`src/rtl/spi_flash_reader.sv`:
```
// Read-only SPI flash master: one Wishbone word read becomes a 0x03 READ of four
// bytes (mode 0, MSB first), returned little-endian. Writes are acked with zero data.
module spi_flash_reader #(
  parameter int          ADDR_W   = 22,
  parameter int          CLK_DIV  = 1,
  parameter logic [7:0]  READ_CMD = 8'h03
) (
  input  logic              clk,
  input  logic              rst,
  input  logic              i_wb_cyc,
  input  logic              i_wb_stb,
  input  logic              i_wb_we,
  input  logic [ADDR_W-1:0] i_wb_addr,
  output logic              o_wb_stall,
  output logic              o_wb_ack,
  output logic [31:0]       o_wb_data,
  output logic              o_spi_cs_n,
  output logic              o_spi_sck,
  output logic              o_spi_mosi,
  input  logic              i_spi_miso
);

  localparam int DIV_W = $clog2(2 * CLK_DIV);
  localparam logic [DIV_W-1:0] DIV_LOAD = DIV_W'(CLK_DIV - 1);
  // The mandatory IDLE cycle before the next accept also counts toward CS-high time.
  localparam logic [DIV_W-1:0] GAP_LOAD = DIV_W'(2 * CLK_DIV - 2);

  typedef enum logic [1:0] {
    S_IDLE  = 2'd0,
    S_SHIFT = 2'd1,
    S_ACK   = 2'd2,
    S_GAP   = 2'd3
  } state_t;

  state_t           r_state, w_state_nxt;
  logic [31:0]      r_tx, w_tx_nxt;
  logic [31:0]      r_rx, w_rx_nxt;
  logic [5:0]       r_bit, w_bit_nxt;
  logic [DIV_W-1:0] r_div, w_div_nxt;
  logic             r_high, w_high_nxt;
  logic             r_cs_n, w_cs_n_nxt;
  logic             r_sck, w_sck_nxt;
  logic             r_mosi, w_mosi_nxt;
  logic             r_ack, w_ack_nxt;
  logic             r_stall, w_stall_nxt;
  logic [31:0]      r_data, w_data_nxt;
  logic [23:0]      w_byte_addr;
  logic [31:0]      w_rx_shift;

  function automatic logic [31:0] byte_swap(input logic [31:0] v);
    return {v[7:0], v[15:8], v[23:16], v[31:24]};
  endfunction

  assign w_byte_addr = 24'({i_wb_addr, 2'b00});
  assign w_rx_shift  = {r_rx[30:0], i_spi_miso};

  // Next-state and next-output logic for the transfer sequencer.
  always_comb begin
    w_state_nxt = r_state;
    w_tx_nxt    = r_tx;
    w_rx_nxt    = r_rx;
    w_bit_nxt   = r_bit;
    w_div_nxt   = r_div;
    w_high_nxt  = r_high;
    w_cs_n_nxt  = r_cs_n;
    w_sck_nxt   = r_sck;
    w_mosi_nxt  = r_mosi;
    w_ack_nxt   = 1'b0;
    w_data_nxt  = r_data;
    case (r_state)
      S_IDLE: begin
        if (i_wb_cyc && i_wb_stb) begin
          if (i_wb_we) begin
            w_state_nxt = S_ACK;
            w_ack_nxt   = 1'b1;
            w_data_nxt  = 32'h0000_0000;
          end else begin
            w_state_nxt = S_SHIFT;
            w_tx_nxt    = {READ_CMD, w_byte_addr};
            w_bit_nxt   = 6'd63;
            w_div_nxt   = DIV_LOAD;
            w_high_nxt  = 1'b0;
            w_cs_n_nxt  = 1'b0;
            w_sck_nxt   = 1'b0;
            w_mosi_nxt  = READ_CMD[7];
          end
        end else begin
          w_state_nxt = S_IDLE;
        end
      end
      S_SHIFT: begin
        if (!i_wb_cyc) begin
          w_state_nxt = S_GAP;
          w_cs_n_nxt  = 1'b1;
          w_sck_nxt   = 1'b0;
          w_mosi_nxt  = 1'b0;
          w_div_nxt   = GAP_LOAD;
        end else if (r_div != {DIV_W{1'b0}}) begin
          w_div_nxt = r_div - DIV_W'(1);
        end else if (!r_high) begin
          w_high_nxt = 1'b1;
          w_sck_nxt  = 1'b1;
          w_div_nxt  = DIV_LOAD;
        end else begin
          // End of a bit slot: falling SCK, sample MISO, advance TX (zeros fill the RX half).
          w_high_nxt = 1'b0;
          w_sck_nxt  = 1'b0;
          w_div_nxt  = DIV_LOAD;
          w_rx_nxt   = w_rx_shift;
          w_tx_nxt   = {r_tx[30:0], 1'b0};
          w_mosi_nxt = r_tx[30];
          w_bit_nxt  = r_bit - 6'd1;
          if (r_bit == 6'd0) begin
            w_state_nxt = S_ACK;
            w_cs_n_nxt  = 1'b1;
            w_mosi_nxt  = 1'b0;
            w_ack_nxt   = 1'b1;
            w_data_nxt  = byte_swap(w_rx_shift);
          end else begin
            w_state_nxt = S_SHIFT;
          end
        end
      end
      S_ACK: begin
        w_state_nxt = S_GAP;
        w_div_nxt   = GAP_LOAD;
      end
      S_GAP: begin
        if (r_div == {DIV_W{1'b0}}) begin
          w_state_nxt = S_IDLE;
        end else begin
          w_div_nxt = r_div - DIV_W'(1);
        end
      end
      default: begin
        w_state_nxt = S_IDLE;
        w_cs_n_nxt  = 1'b1;
        w_sck_nxt   = 1'b0;
        w_mosi_nxt  = 1'b0;
      end
    endcase
    w_stall_nxt = (w_state_nxt != S_IDLE);
  end

  // State and output registers with synchronous active-low reset.
  always_ff @(posedge clk) begin
    if (!rst) begin
      r_state <= S_IDLE;
      r_tx    <= 32'h0000_0000;
      r_rx    <= 32'h0000_0000;
      r_bit   <= 6'd0;
      r_div   <= {DIV_W{1'b0}};
      r_high  <= 1'b0;
      r_cs_n  <= 1'b1;
      r_sck   <= 1'b0;
      r_mosi  <= 1'b0;
      r_ack   <= 1'b0;
      r_stall <= 1'b0;
      r_data  <= 32'h0000_0000;
    end else begin
      r_state <= w_state_nxt;
      r_tx    <= w_tx_nxt;
      r_rx    <= w_rx_nxt;
      r_bit   <= w_bit_nxt;
      r_div   <= w_div_nxt;
      r_high  <= w_high_nxt;
      r_cs_n  <= w_cs_n_nxt;
      r_sck   <= w_sck_nxt;
      r_mosi  <= w_mosi_nxt;
      r_ack   <= w_ack_nxt;
      r_stall <= w_stall_nxt;
      r_data  <= w_data_nxt;
    end
  end

  assign o_wb_stall = r_stall;
  assign o_wb_ack   = r_ack;
  assign o_wb_data  = r_data;
  assign o_spi_cs_n = r_cs_n;
  assign o_spi_sck  = r_sck;
  assign o_spi_mosi = r_mosi;

endmodule

```
`config.mk`:
```
export PLATFORM = asap7
export DESIGN_NAME = spi_flash_reader
export DESIGN_NICKNAME = d
export VERILOG_FILES = /design/src/rtl/spi_flash_reader.sv
export SDC_FILE = /design/constraint.sdc
export NUM_CORES = 1
export LEC_CHECK = 0
export BUFFER_PORTS_ARGS = -buffer_cell BUFx4_ASAP7_75t_R
export CORE_ASPECT_RATIO = 1.75
export CORE_UTILIZATION = 45
export CORNER = TC
export DETAILED_ROUTE_END_ITERATION = 8
export GPL_TIMING_DRIVEN = 0
export PLACE_DENSITY_LB_ADDON = 0.3
export SETUP_SLACK_MARGIN = 30.0
export SYNTH_ARGS = -nofsm -noshare
export SYNTH_HDL_FRONTEND = slang
export SYNTH_SLANG_ARGS = --single-unit
```
`constraint.sdc`:
```
# times in ps, capacitances in fF
create_clock -name clk -period 760 [get_ports clk]
set_input_delay 152 -clock clk [delete_from_list [all_inputs] [get_ports clk]]
set_output_delay 152 -clock clk [all_outputs]
set_load 2 [all_outputs]
```
==> Word-level counts from Yosys, hierarchy flattened <==
Cells that the tools add are included.
{ "op_classes": {"n_mux": 55, "add_sub_neg": 2, "n_bitwise": 1, "n_eq_ne": 13, "reduce_logical": 13} }
{ "op_table": {"columns": ["operator", "n"], "rows": [
  ["$mux 32", 6],
  ["$mux 31", 5],
  ["$pmux 32 s2", 1],
  ["$pmux 31 s2", 1],
  ["$mux 6", 5],
  ["$mux 1", 22],
  ["$mux 2", 7],
  ["$ne 2x2->1 const B", 7],
  ["$pmux 6 s2", 1],
  ["$reduce_and 6->1", 2],
  ["$pmux 1 s2", 5],
  ["$reduce_and 5->1", 2],
  ["$ne 3x3->1 const B", 3],
  ["$pmux 2 s4", 1],
  ["$reduce_and 4->1", 2],
  ["$reduce_and 7->1", 1],
  ["$logic_not 6->1", 1],
  ["$sub 6x1->6 const B", 1],
  ["$eq 2x2->1 const B", 2],
  ["$pmux 1 s4", 1],
  ["$reduce_bool 2->1", 2],
  ["$eq 2x1->1 const B", 1],
  ["$logic_not 2->1", 1],
  ["$reduce_and 2->1", 1],
  ["other kinds (3)", 3]
]} }
{ "totals": {"out_inout_bits": 37, "regBits": 109} }

==> Depth between registers and ports, before layout <==
Gate-level depths: netlist (run 1).
{ "depth": {"depth_word": 7, "depth_mapped": 7, "depth_no_buf": 4} }

==> Worst setup path after synthesis (run 1) <==
Ideal clock, no wire load.
{ "synth_timing": {"kind": "input to register", "start": "input port i_wb_stb", "end": "register r_data[10] (netlist: o_wb_data[10])", "t_required_ps": 742.1, "cell_stages": 6, "arrival_time_ps": 309.3, "slack_ps": 432.7, "path_cell_list": "AND4x2 -> AND2x2 -> BUFx6f -> BUFx3 -> OA211x2 -> OA21x2"} }
{ "synth_via": {"elab_chain_cells": 3} }
{ "synth_lines": {"columns": ["element", "line_no", "text"], "rows": [
  ["start: declaration", "11", "input logic i_wb_stb,"],
  ["$logic_and 1x1->1", "72", "if (i_wb_cyc && i_wb_stb) begin"],
  ["$ne 2x2->1 (no source line)", null, null],
  ["$reduce_and 7->1 (no source line)", null, null],
  ["end signal: assignment", "172", "r_data <= w_data_nxt;"],
  ["end: declaration", "46", "logic [31:0] r_data, w_data_nxt;"]
]} }
Every way passes these cells.
A chain may end at the register's enable or synchronous reset.

==> Worst setup path in the final report (run 1) <==
{ "layout_timing": {"start": "register r_data[0] (netlist: o_wb_data[0])", "end": "output port o_wb_data[0]"} }
{ "layout_lines": {"columns": ["element", "line_no", "text"], "rows": [
  ["end: declaration", "16", "output logic [31:0] o_wb_data,"]
]} }
No word-level cell between the ends.

==> results.py, run 1 <==
metrics = {
    "run_status": {
        "status": "complete, no violations",
    },
    "global_routing": {
        "track_usage_pct": 7.85,
        "grt_pass1_wl_um": 2310,
        "grt_max_degree": 20,
        "grt_pass1_vias": 5089,
        "grt_remaining_overflow": 0,
    },
    "floorplan": {
        "initial_core_util_pct": 45.9,
        "die_w_um": 11.9,
        "io_pins": 65,
        "design.core.area_sq_um": 167,
        "die_y_um": 19.3,
        "dieArea_sq_um": 229,
        "row_count": 63,
    },
    "layout": {
        "fin_util_pct": 53.7,
        "drive_above_1_share_pct": 42.4,
        "n_fill_cell": 865,
        "layout.cells.non_filler": 798,
        "final-seq-area_sq_um": 30.9,
        "nNetsFinal": 695,
        "diodes": 0,
        "multi_input_area_sq_um": 35.5,
        "area_delta_synth_final_pct": 17.0,
    },
    "synthesis": {
        "syn_inst": 593,
        "synth_area_leaders": "DFFHQNx1, OA211x2, AO21x1, NOR3x1, INVx1",
        "ys.flop_type": "DFFHQNx1",
        "yosysMostFrequentCell": "DFFHQNx1",
        "syn-cell-area_sq_um": 76.7,
        "ys_seq_area_share_pct": 40.3,
        "synthArstFlopShare_pct": 0,
        "synth_cell_types": 30,
        "yosys.area.top_type": "DFFHQNx1",
        "synthTopCellsByCount": "DFFHQNx1, INVx1, OA211x2",
        "synth_top_area_share_pct": 40.3,
        "yosys_register_bits": 106,
        "ys.warnings.count": 1,
        "avgSynthCellArea_sq_um": 0.129,
        "synth_nets": 621,
    },
    "timing": {
        "period_needed_ps": 329,
        "rsz0062_at_grt": "no",
        "max_slew_margin_pct": 61.3,
        "fin_skew_ps": 5.67,
        "finalCritPeriodShare_pct": 43.3,
        "holdWs_ps": 58.2,
        "setup_viol": 0,
        "slew_viol_final": 0,
        "fmax_ghz": 3.04,
        "final_hold_viol_count": 0,
        "tns_ps": 0,
        "tightest_slew_ps": 124,
    },
    "job": {
        "maxCapViolations": 0,
    },
    "power": {
        "p_leak_nw": 94.4,
        "peakVddDrop_uv": 1390,
        "power_mw": 0.395,
        "power_density_mw_per_mm2": 4410,
    },
    "clock_tree": {
        "postCtsSetupBuffers": 0,
        "cts_root_buf": "BUFx4",
        "cts_buffer_depth": 2,
        "path_clk_slew_ps": 34,
        "cts_buffers": 9,
        "postCtsResizedCells": 0,
        "clk_latency_ps": 68,
        "ctsHtreeMaxLevel": 3,
        "cts_tree": "built",
        "clock-sinks": 106,
        "hold_buffers": 0,
    },
    "drt": {
        "firstDrtPassIters": 4,
        "wire_per_inst_um": 1.82,
        "first_iter_violations": 97,
        "drt-total-wl_um": 1460,
        "vias": 5358,
        "postRouteAntennaNets": 0,
        "drc": 0,
        "viasPerCell": 6.71,
    },
    "setup_path": {
        "endpoint_kind": "output port",
        "worst-path-max-fanout": 2,
        "path_class": "reg -> out",
        "required_ps": 608,
        "critPathArrivalTime_ps": 177,
        "start_kind": "register",
    },
    "placed_design": {
        "place.gp.congestion": 0.538,
        "placed_cells": 782,
        "place_hpwl_um": 1140,
        "io_buffers": 63,
    },
    "hold_path": {
        "hold_class": "reg -> reg",
    },
}
-- through the flow --
stage | worst slack (ps) | cell area, sq um
after global routing | 424 | 89.7
final | 431 | 89.7
after floorplan | 433 | 76.7
after global placement | 383 | 86.8
after detailed placement | 382 | 86.8
after CTS | 430 | 89.7
-- path summary, 6_finish.rpt --
kind	slack [ps]	start	endpoint	depth (start not counted)
max	431	o_wb_data[0]	o_wb_data[0]	2
min reg2reg	58	r_tx[23]	r_tx[24]	1
max reg2reg	467	r_bit[0]	o_wb_data[22]	6
min	58	r_tx[23]	r_tx[24]	1
-- worst max-delay path, stage by stage (launching register included) --
cell	delay (ps)
DFFHQNx1	67
INVx1	12
BUFx4	28
-- registers in the layout, summed over array words and instances (netlist names) --
name and count:
r_state 2, r_high 1, r_bit 6, o_spi_cs_n 1
o_spi_mosi 1, o_wb_ack 1, o_spi_sck 1, o_wb_data 32
r_rx 31, o_wb_stall 1, r_tx 29
-- layout by cell type, fill, tap and decap left out, types with 3 or more instances in the layout --
master,netlist,final
BUFx12f,6,6
INVx1,105,105
DFFHQNx1,106,106
OR2x2,7,7
AND3x1,26,26
OA211x2,94,94
BUFx24,0,3
AND2x2,6,6
NAND2x1,10,10
BUFx3,5,5
AND4x1,5,5
OA21x2,34,34
NOR3x1,32,32
BUFx4,0,72
AO21x1,87,87
AOI21x1,6,6
BUFx6f,4,4
BUFx2,42,42
-- kinds of logic (layout without fill, tap and decap cells) --
group,after synthesis,after routing,share of synthesized area (%)
AND/OR/NAND/NOR,94,94,14.4
buffers and inverters,162,241,13.4
flip-flops,106,106,40.3
AO/OA/AOI/OAI,231,231,32.0
-- per-layer routing --
metal	wire length, um	vias up	global-route usage, %
M7	0	-	0
M6	0	0	0
M5	34	0	2.13
M4	97	38	2.36
M3	832	234	18.8
M2	492	2897	14.3
M1	-	2189	-
-- report_power, final --
part,switching [mW],total [mW],internal [mW]
Sequential,0.00440,0.181,0.177
Clock,0.0621,0.127,0.0648
Combinational,0.0478,0.0870,0.0392
Total,0.114,0.395,0.281
-- cell type report --
cell class                 count  area share [%]
sequential                   106            34.4
clock buffer                  12            2.49
clock inverter                 4           0.780
timing repair buffer          63            7.16
tap                          126            4.09
buffer                        57            6.30
multi-input combinational    325            39.6
inverter                     105            5.12
(Power assumes the default switching activity.)
==> run 2, diff against run 1 <==
clock period = 280 ps   (was 760 ps; I/O delays follow)
==> run 2 against run 1 <==
  * Non-clock buffer count rose by 15
  * Highest routed layer unchanged
  * Critical path type is now reg -> reg
  * Wire length rose by 2.1%
  * First-iteration DRC count is 27% higher
  * Critical path depth rose by 4
  * Hold slack worse by 31 ps
==> results.py, run 2 (synthesis gave the netlist of run 1 again) <==
metrics = {
    "run_status": {
        "status": "complete, no violations",
    },
    "clock_tree": {
        "cts_buffers": 9,
        "ctsHtreeMaxLevel": 3,
        "path_clk_slew_ps": 32,
        "cts_buffer_depth": 2,
        "hold_buffers": 0,
        "cts_tree": "built",
        "clock-sinks": 106,
        "cts_root_buf": "BUFx4",
        "clk_latency_ps": 67,
    },
    "layout": {
        "drive_above_1_share_pct": 44.3,
        "stdcell_area_sq_um": 90.8,
        "diodes": 0,
        "largest_reg_flops": 32,
        "n_fill_cell": 891,
        "nNetsFinal": 710,
        "final_cell_mix": "INVx1, DFFHQNx1, OA211x2",
        "area_delta_synth_final_pct": 18.4,
        "layout.cells.non_filler": 812,
    },
    "setup_path": {
        "r2r_slack_ps": 13,
        "worst-path-max-fanout": 10,
        "reg2reg_from": "r_bit[0]",
        "start_kind": "register",
        "path_class": "reg -> reg",
        "endpoint_kind": "register",
        "reg2reg_depth": 6,
        "critPathArrivalTime_ps": 322,
        "required_ps": 335,
        "regToRegEndpoint": "o_wb_data[22]",
    },
    "timing": {
        "period_needed_ps": 267,
        "rsz0062_at_grt": "yes",
        "holdWs_ps": 27.1,
        "fmax_ghz": 3.74,
        "finalCritPeriodShare_pct": 95.5,
        "slew_viol_final": 0,
        "fin_skew_ps": 5.19,
        "max_slew_margin_pct": 63.1,
        "tightest_slew_ps": 118,
        "timing.final.ws_setup_ps": 12.5,
        "setup_viol": 0,
        "final_hold_viol_count": 0,
        "tns_ps": 0,
    },
    "hold_path": {
        "hold_path_depth": 2,
        "holdPathEnd": "r_rx[0]",
        "min-delay-start": "i_spi_miso",
        "hold_class": "in -> reg",
    },
    "floorplan": {
        "design.core.area_sq_um": 167,
        "die_y_um": 19.3,
        "io_pins": 65,
        "initial_core_util_pct": 45.9,
        "row_count": 63,
        "die_w_um": 11.9,
        "dieArea_sq_um": 229,
    },
    "power": {
        "p_leak_nw": 97.7,
        "peakVddDrop_uv": 3720,
        "power_density_mw_per_mm2": 11200,
    },
    "placed_design": {
        "post-place-ws_ps": -10.0,
        "place_hpwl_um": 1150,
        "placed_cells": 782,
        "place.gp.congestion": 0.531,
        "io_buffers": 63,
        "dpl-instance-area_sq_um": 86.8,
    },
    "global_routing": {
        "grt_remaining_overflow": 0,
        "grt_pass1_wl_um": 2410,
        "track_usage_pct": 8.13,
        "grt_pass1_vias": 5225,
        "grt_max_degree": 17,
    },
    "drt": {
        "top_layer": "M5",
        "postRouteAntennaNets": 0,
        "drt-m2-wl_um": 490,
        "first_iter_violations": 123,
        "viasPerCell": 6.69,
        "wl_m4_um": 97,
        "dr_wl_m3_um": 864,
        "drc": 0,
        "wire_per_inst_um": 1.83,
        "vias": 5430,
        "firstDrtPassIters": 4,
        "drt-total-wl_um": 1490,
    },
    "job": {
        "maxCapViolations": 0,
    },
}
-- run 2: changes by cell type in the layout (fill, tap and decap cells not counted), moves of 3 or more --
cell / previous run / this run
BUFx3: 5 / 27
INVx3: 0 / 3
BUFx6f: 4 / 7
BUFx4f: 0 / 3
BUFx2: 42 / 29
-- run 2: critical path: stages (launching register included) --
cell and delay [ps]:
DFFHQNx2 65, AND5x2 44, AND4x2 43, BUFx12f 24, BUFx12f 21, OA211x2 29
OA21x2 22
-- run 2: routing by layer --
metal | vias to the layer above | GRT usage (%)
M6 | 0 | 0
M3 | 250 | 19.4
M2 | 2924 | 14.9
M7 | - | 0
M5 | 0 | 2.44
M1 | 2218 | -
M4 | 38 | 2.10
-- run 2: power by group --
part | switching (mW) | internal, mW
sequential | 0.00940 | 0.481
combinational | 0.138 | 0.123
clock | 0.148 | 0.120
total | 0.295 | 0.724
-- run 2: worst max path at each step --
stage                        start             to  cells past startpoint
after CTS                 r_bit[0]  o_wb_data[22]                      6
after floorplan           r_bit[0]  o_wb_data[10]                      6
after global placement    r_bit[0]  o_wb_data[22]                      6
after global routing      r_bit[0]  o_wb_data[21]                      6
after detailed placement  r_bit[0]  o_wb_data[22]                      6
final                     r_bit[0]  o_wb_data[22]                      6
-- run 2: repair_timing --
item                                    CTS  global route
gates resized for setup                  13            17
setup buffers                             9             5
pin swaps                                 3             1
endpoints found under the setup margin   83            71
endpoints found under the hold margin     0             0
cloned                                    0             1
-- run 2: through the flow --
stage          utilization, %  power [mW]
2_1_floorplan               -       0.704
6_report                 54.3        1.02
5_1_grt                  54.3        1.04
4_1_cts                  53.8        1.01
3_5_place_dp             51.9       0.748
3_3_place_gp             51.9       0.744
-- run 2: layout make-up --
cell class / count / area (sq um) / area share, %
buffer: 57 / 6.23 / 6.85
clock buffer: 12 / 1.68 / 1.85
clock inverter: 3 / 0.219 / 0.241
inverter: 105 / 4.61 / 5.07
multi-input combinational: 325 / 35.7 / 39.3
sequential: 106 / 30.9 / 34.1
tap: 126 / 3.67 / 4.04
timing repair buffer: 78 / 7.77 / 8.56
==> run 3, diff against run 2 <==
PLACE_DENSITY = 0.74   (was default)
PLACE_DENSITY_LB_ADDON = default   (was 0.3)
==> run 3 against run 2 <==
  * Sequential power about the same
  * Highest routed layer unchanged
  * Utilization up 1.5 points
  * Critical endpoint is now o_wb_data[14]
  * Largest cell class unchanged
  * Global-route usage down 0.070 points
  * Fmax up 2.2%
==> results.py, run 3 (synthesis gave the netlist of run 1 again) <==
metrics = {
    "run_status": {
        "status": "complete, no violations",
    },
    "layout": {
        "area_delta_synth_final_pct": 21.6,
        "largest_reg_flops": 32,
        "stdcell_area_sq_um": 93.3,
        "multi_input_area_sq_um": 36.8,
        "n_fill_cell": 852,
        "diodes": 0,
        "fin_util_pct": 55.8,
        "final_cell_mix": "INVx1, DFFHQNx1, OA211x2",
        "nNetsFinal": 715,
        "final-seq-area_sq_um": 30.9,
        "drive_above_1_share_pct": 46.0,
    },
    "drt": {
        "viasPerCell": 6.64,
        "vias": 5428,
        "postRouteAntennaNets": 0,
        "wire_per_inst_um": 1.85,
        "drc": 0,
        "firstDrtPassIters": 4,
        "drt-total-wl_um": 1510,
        "first_iter_violations": 181,
    },
    "placed_design": {
        "io_buffers": 63,
        "dpl-instance-area_sq_um": 86.8,
        "post-place-ws_ps": -8.65,
        "place_hpwl_um": 1150,
        "place.gp.congestion": 0.553,
    },
    "timing": {
        "tns_ps": 0,
        "fin_skew_ps": 6.42,
        "holdWs_ps": 18.8,
        "setup_viol": 0,
        "tightest_slew_ps": 119,
        "finalCritPeriodShare_pct": 93.4,
        "rsz0062_at_grt": "yes",
        "fmax_ghz": 3.82,
        "slew_viol_final": 0,
        "final_hold_viol_count": 0,
        "max_slew_margin_pct": 62.9,
        "period_needed_ps": 262,
        "timing.final.ws_setup_ps": 18.4,
    },
    "global_routing": {
        "track_usage_pct": 8.06,
        "grt_pass1_vias": 5281,
        "grt_remaining_overflow": 0,
        "grt_max_degree": 20,
        "grt_pass1_wl_um": 2400,
    },
    "setup_path": {
        "reg2reg_depth": 7,
        "required_ps": 349,
        "start_kind": "register",
        "endpoint_kind": "register",
        "r2r_slack_ps": 18,
        "path_class": "reg -> reg",
        "reg2reg_from": "r_bit[3]",
        "regToRegEndpoint": "o_wb_data[14]",
        "critPathArrivalTime_ps": 331,
        "worst-path-max-fanout": 6,
    },
    "hold_path": {
        "min-delay-start": "i_spi_miso",
        "hold_path_depth": 2,
        "holdPathEnd": "r_rx[0]",
        "hold_class": "in -> reg",
    },
    "floorplan": {
        "die_y_um": 19.3,
        "io_pins": 65,
        "initial_core_util_pct": 45.9,
        "design.core.area_sq_um": 167,
        "dieArea_sq_um": 229,
        "die_w_um": 11.9,
        "row_count": 63,
    },
    "power": {
        "p_leak_nw": 102,
        "power_density_mw_per_mm2": 10800,
        "peakVddDrop_uv": 3540,
    },
    "clock_tree": {
        "hold_buffers": 0,
        "cts_tree": "built",
        "clk_latency_ps": 71,
        "clock-sinks": 106,
        "ctsHtreeMaxLevel": 3,
        "cts_buffers": 9,
        "cts_root_buf": "BUFx4",
        "cts_buffer_depth": 2,
        "path_clk_slew_ps": 36,
    },
    "job": {
        "maxCapViolations": 0,
    },
}
-- run 3: changes by cell type in the layout (fill, tap and decap cells not counted), moves of 2 or more --
cell	delta
INVx3	-3
NOR3x2	+8
BUFx3	-5
BUFx4f	+2
BUFx2	+4
INVx5	+3
BUFx12f	+4
NOR3x1	-8
-- run 3: routing by layer --
| metal | global-route usage, % | wire [um] | vias up |
|---|---|---|---|
| M6 | 0 | 0 | 0 |
| M5 | 2.51 | 47 | 0 |
| M3 | 19.0 | 857 | 225 |
| M1 | - | - | 2221 |
| M7 | 0 | 0 | - |
| M4 | 2.13 | 92 | 44 |
| M2 | 15.0 | 513 | 2938 |
-- run 3: cell type report --
type	instances	area share (%)
tap	126	3.94
sequential	106	33.2
buffer	57	6.75
timing repair buffer	83	9.47
clock inverter	6	1.14
clock buffer	10	1.11
multi-input combinational	325	39.5
inverter	105	4.94
-- run 3: worst max path at each step --
stage                        start            end  slack [ps]  cells past startpoint
final                     r_bit[3]  o_wb_data[14]          18                      7
after global routing      r_bit[4]  o_wb_data[22]          15                      6
after CTS                 r_bit[3]  o_wb_data[22]          19                      6
after detailed placement  r_bit[0]  o_wb_data[22]          -9                      6
after global placement    r_bit[0]  o_wb_data[22]          -9                      6
after floorplan           r_bit[0]  o_wb_data[10]          15                      6
-- run 3: critical path: stages, from the launching register on --
cell and delay, ps:
DFFHQNx1 63, AND5x2 45, AND4x2 45, BUFx3 23, BUFx6f 20, BUFx12f 21
NOR3x1 13, OA21x2 26
-- run 3: stage by stage --
stage	power, mW	std cells
3_3_place_gp	0.744	782
5_1_grt	1.03	818
2_1_floorplan	0.704	593
6_report	1.01	818
3_5_place_dp	0.748	782
4_1_cts	0.993	810
-- run 3: repair_timing --
action | in CTS | in global routing
setup buffers | 11 | 4
pin swaps | 3 | 10
resized for setup | 12 | 33
setup endpoints to repair | 80 | 64
gates cloned | 1 | 4
-- run 3: power breakdown --
part	internal [mW]	leakage [nW]	switching, mW
sequential	0.481	23.4	0.00932
combinational	0.126	76.2	0.140
clock	0.0809	2.10	0.170
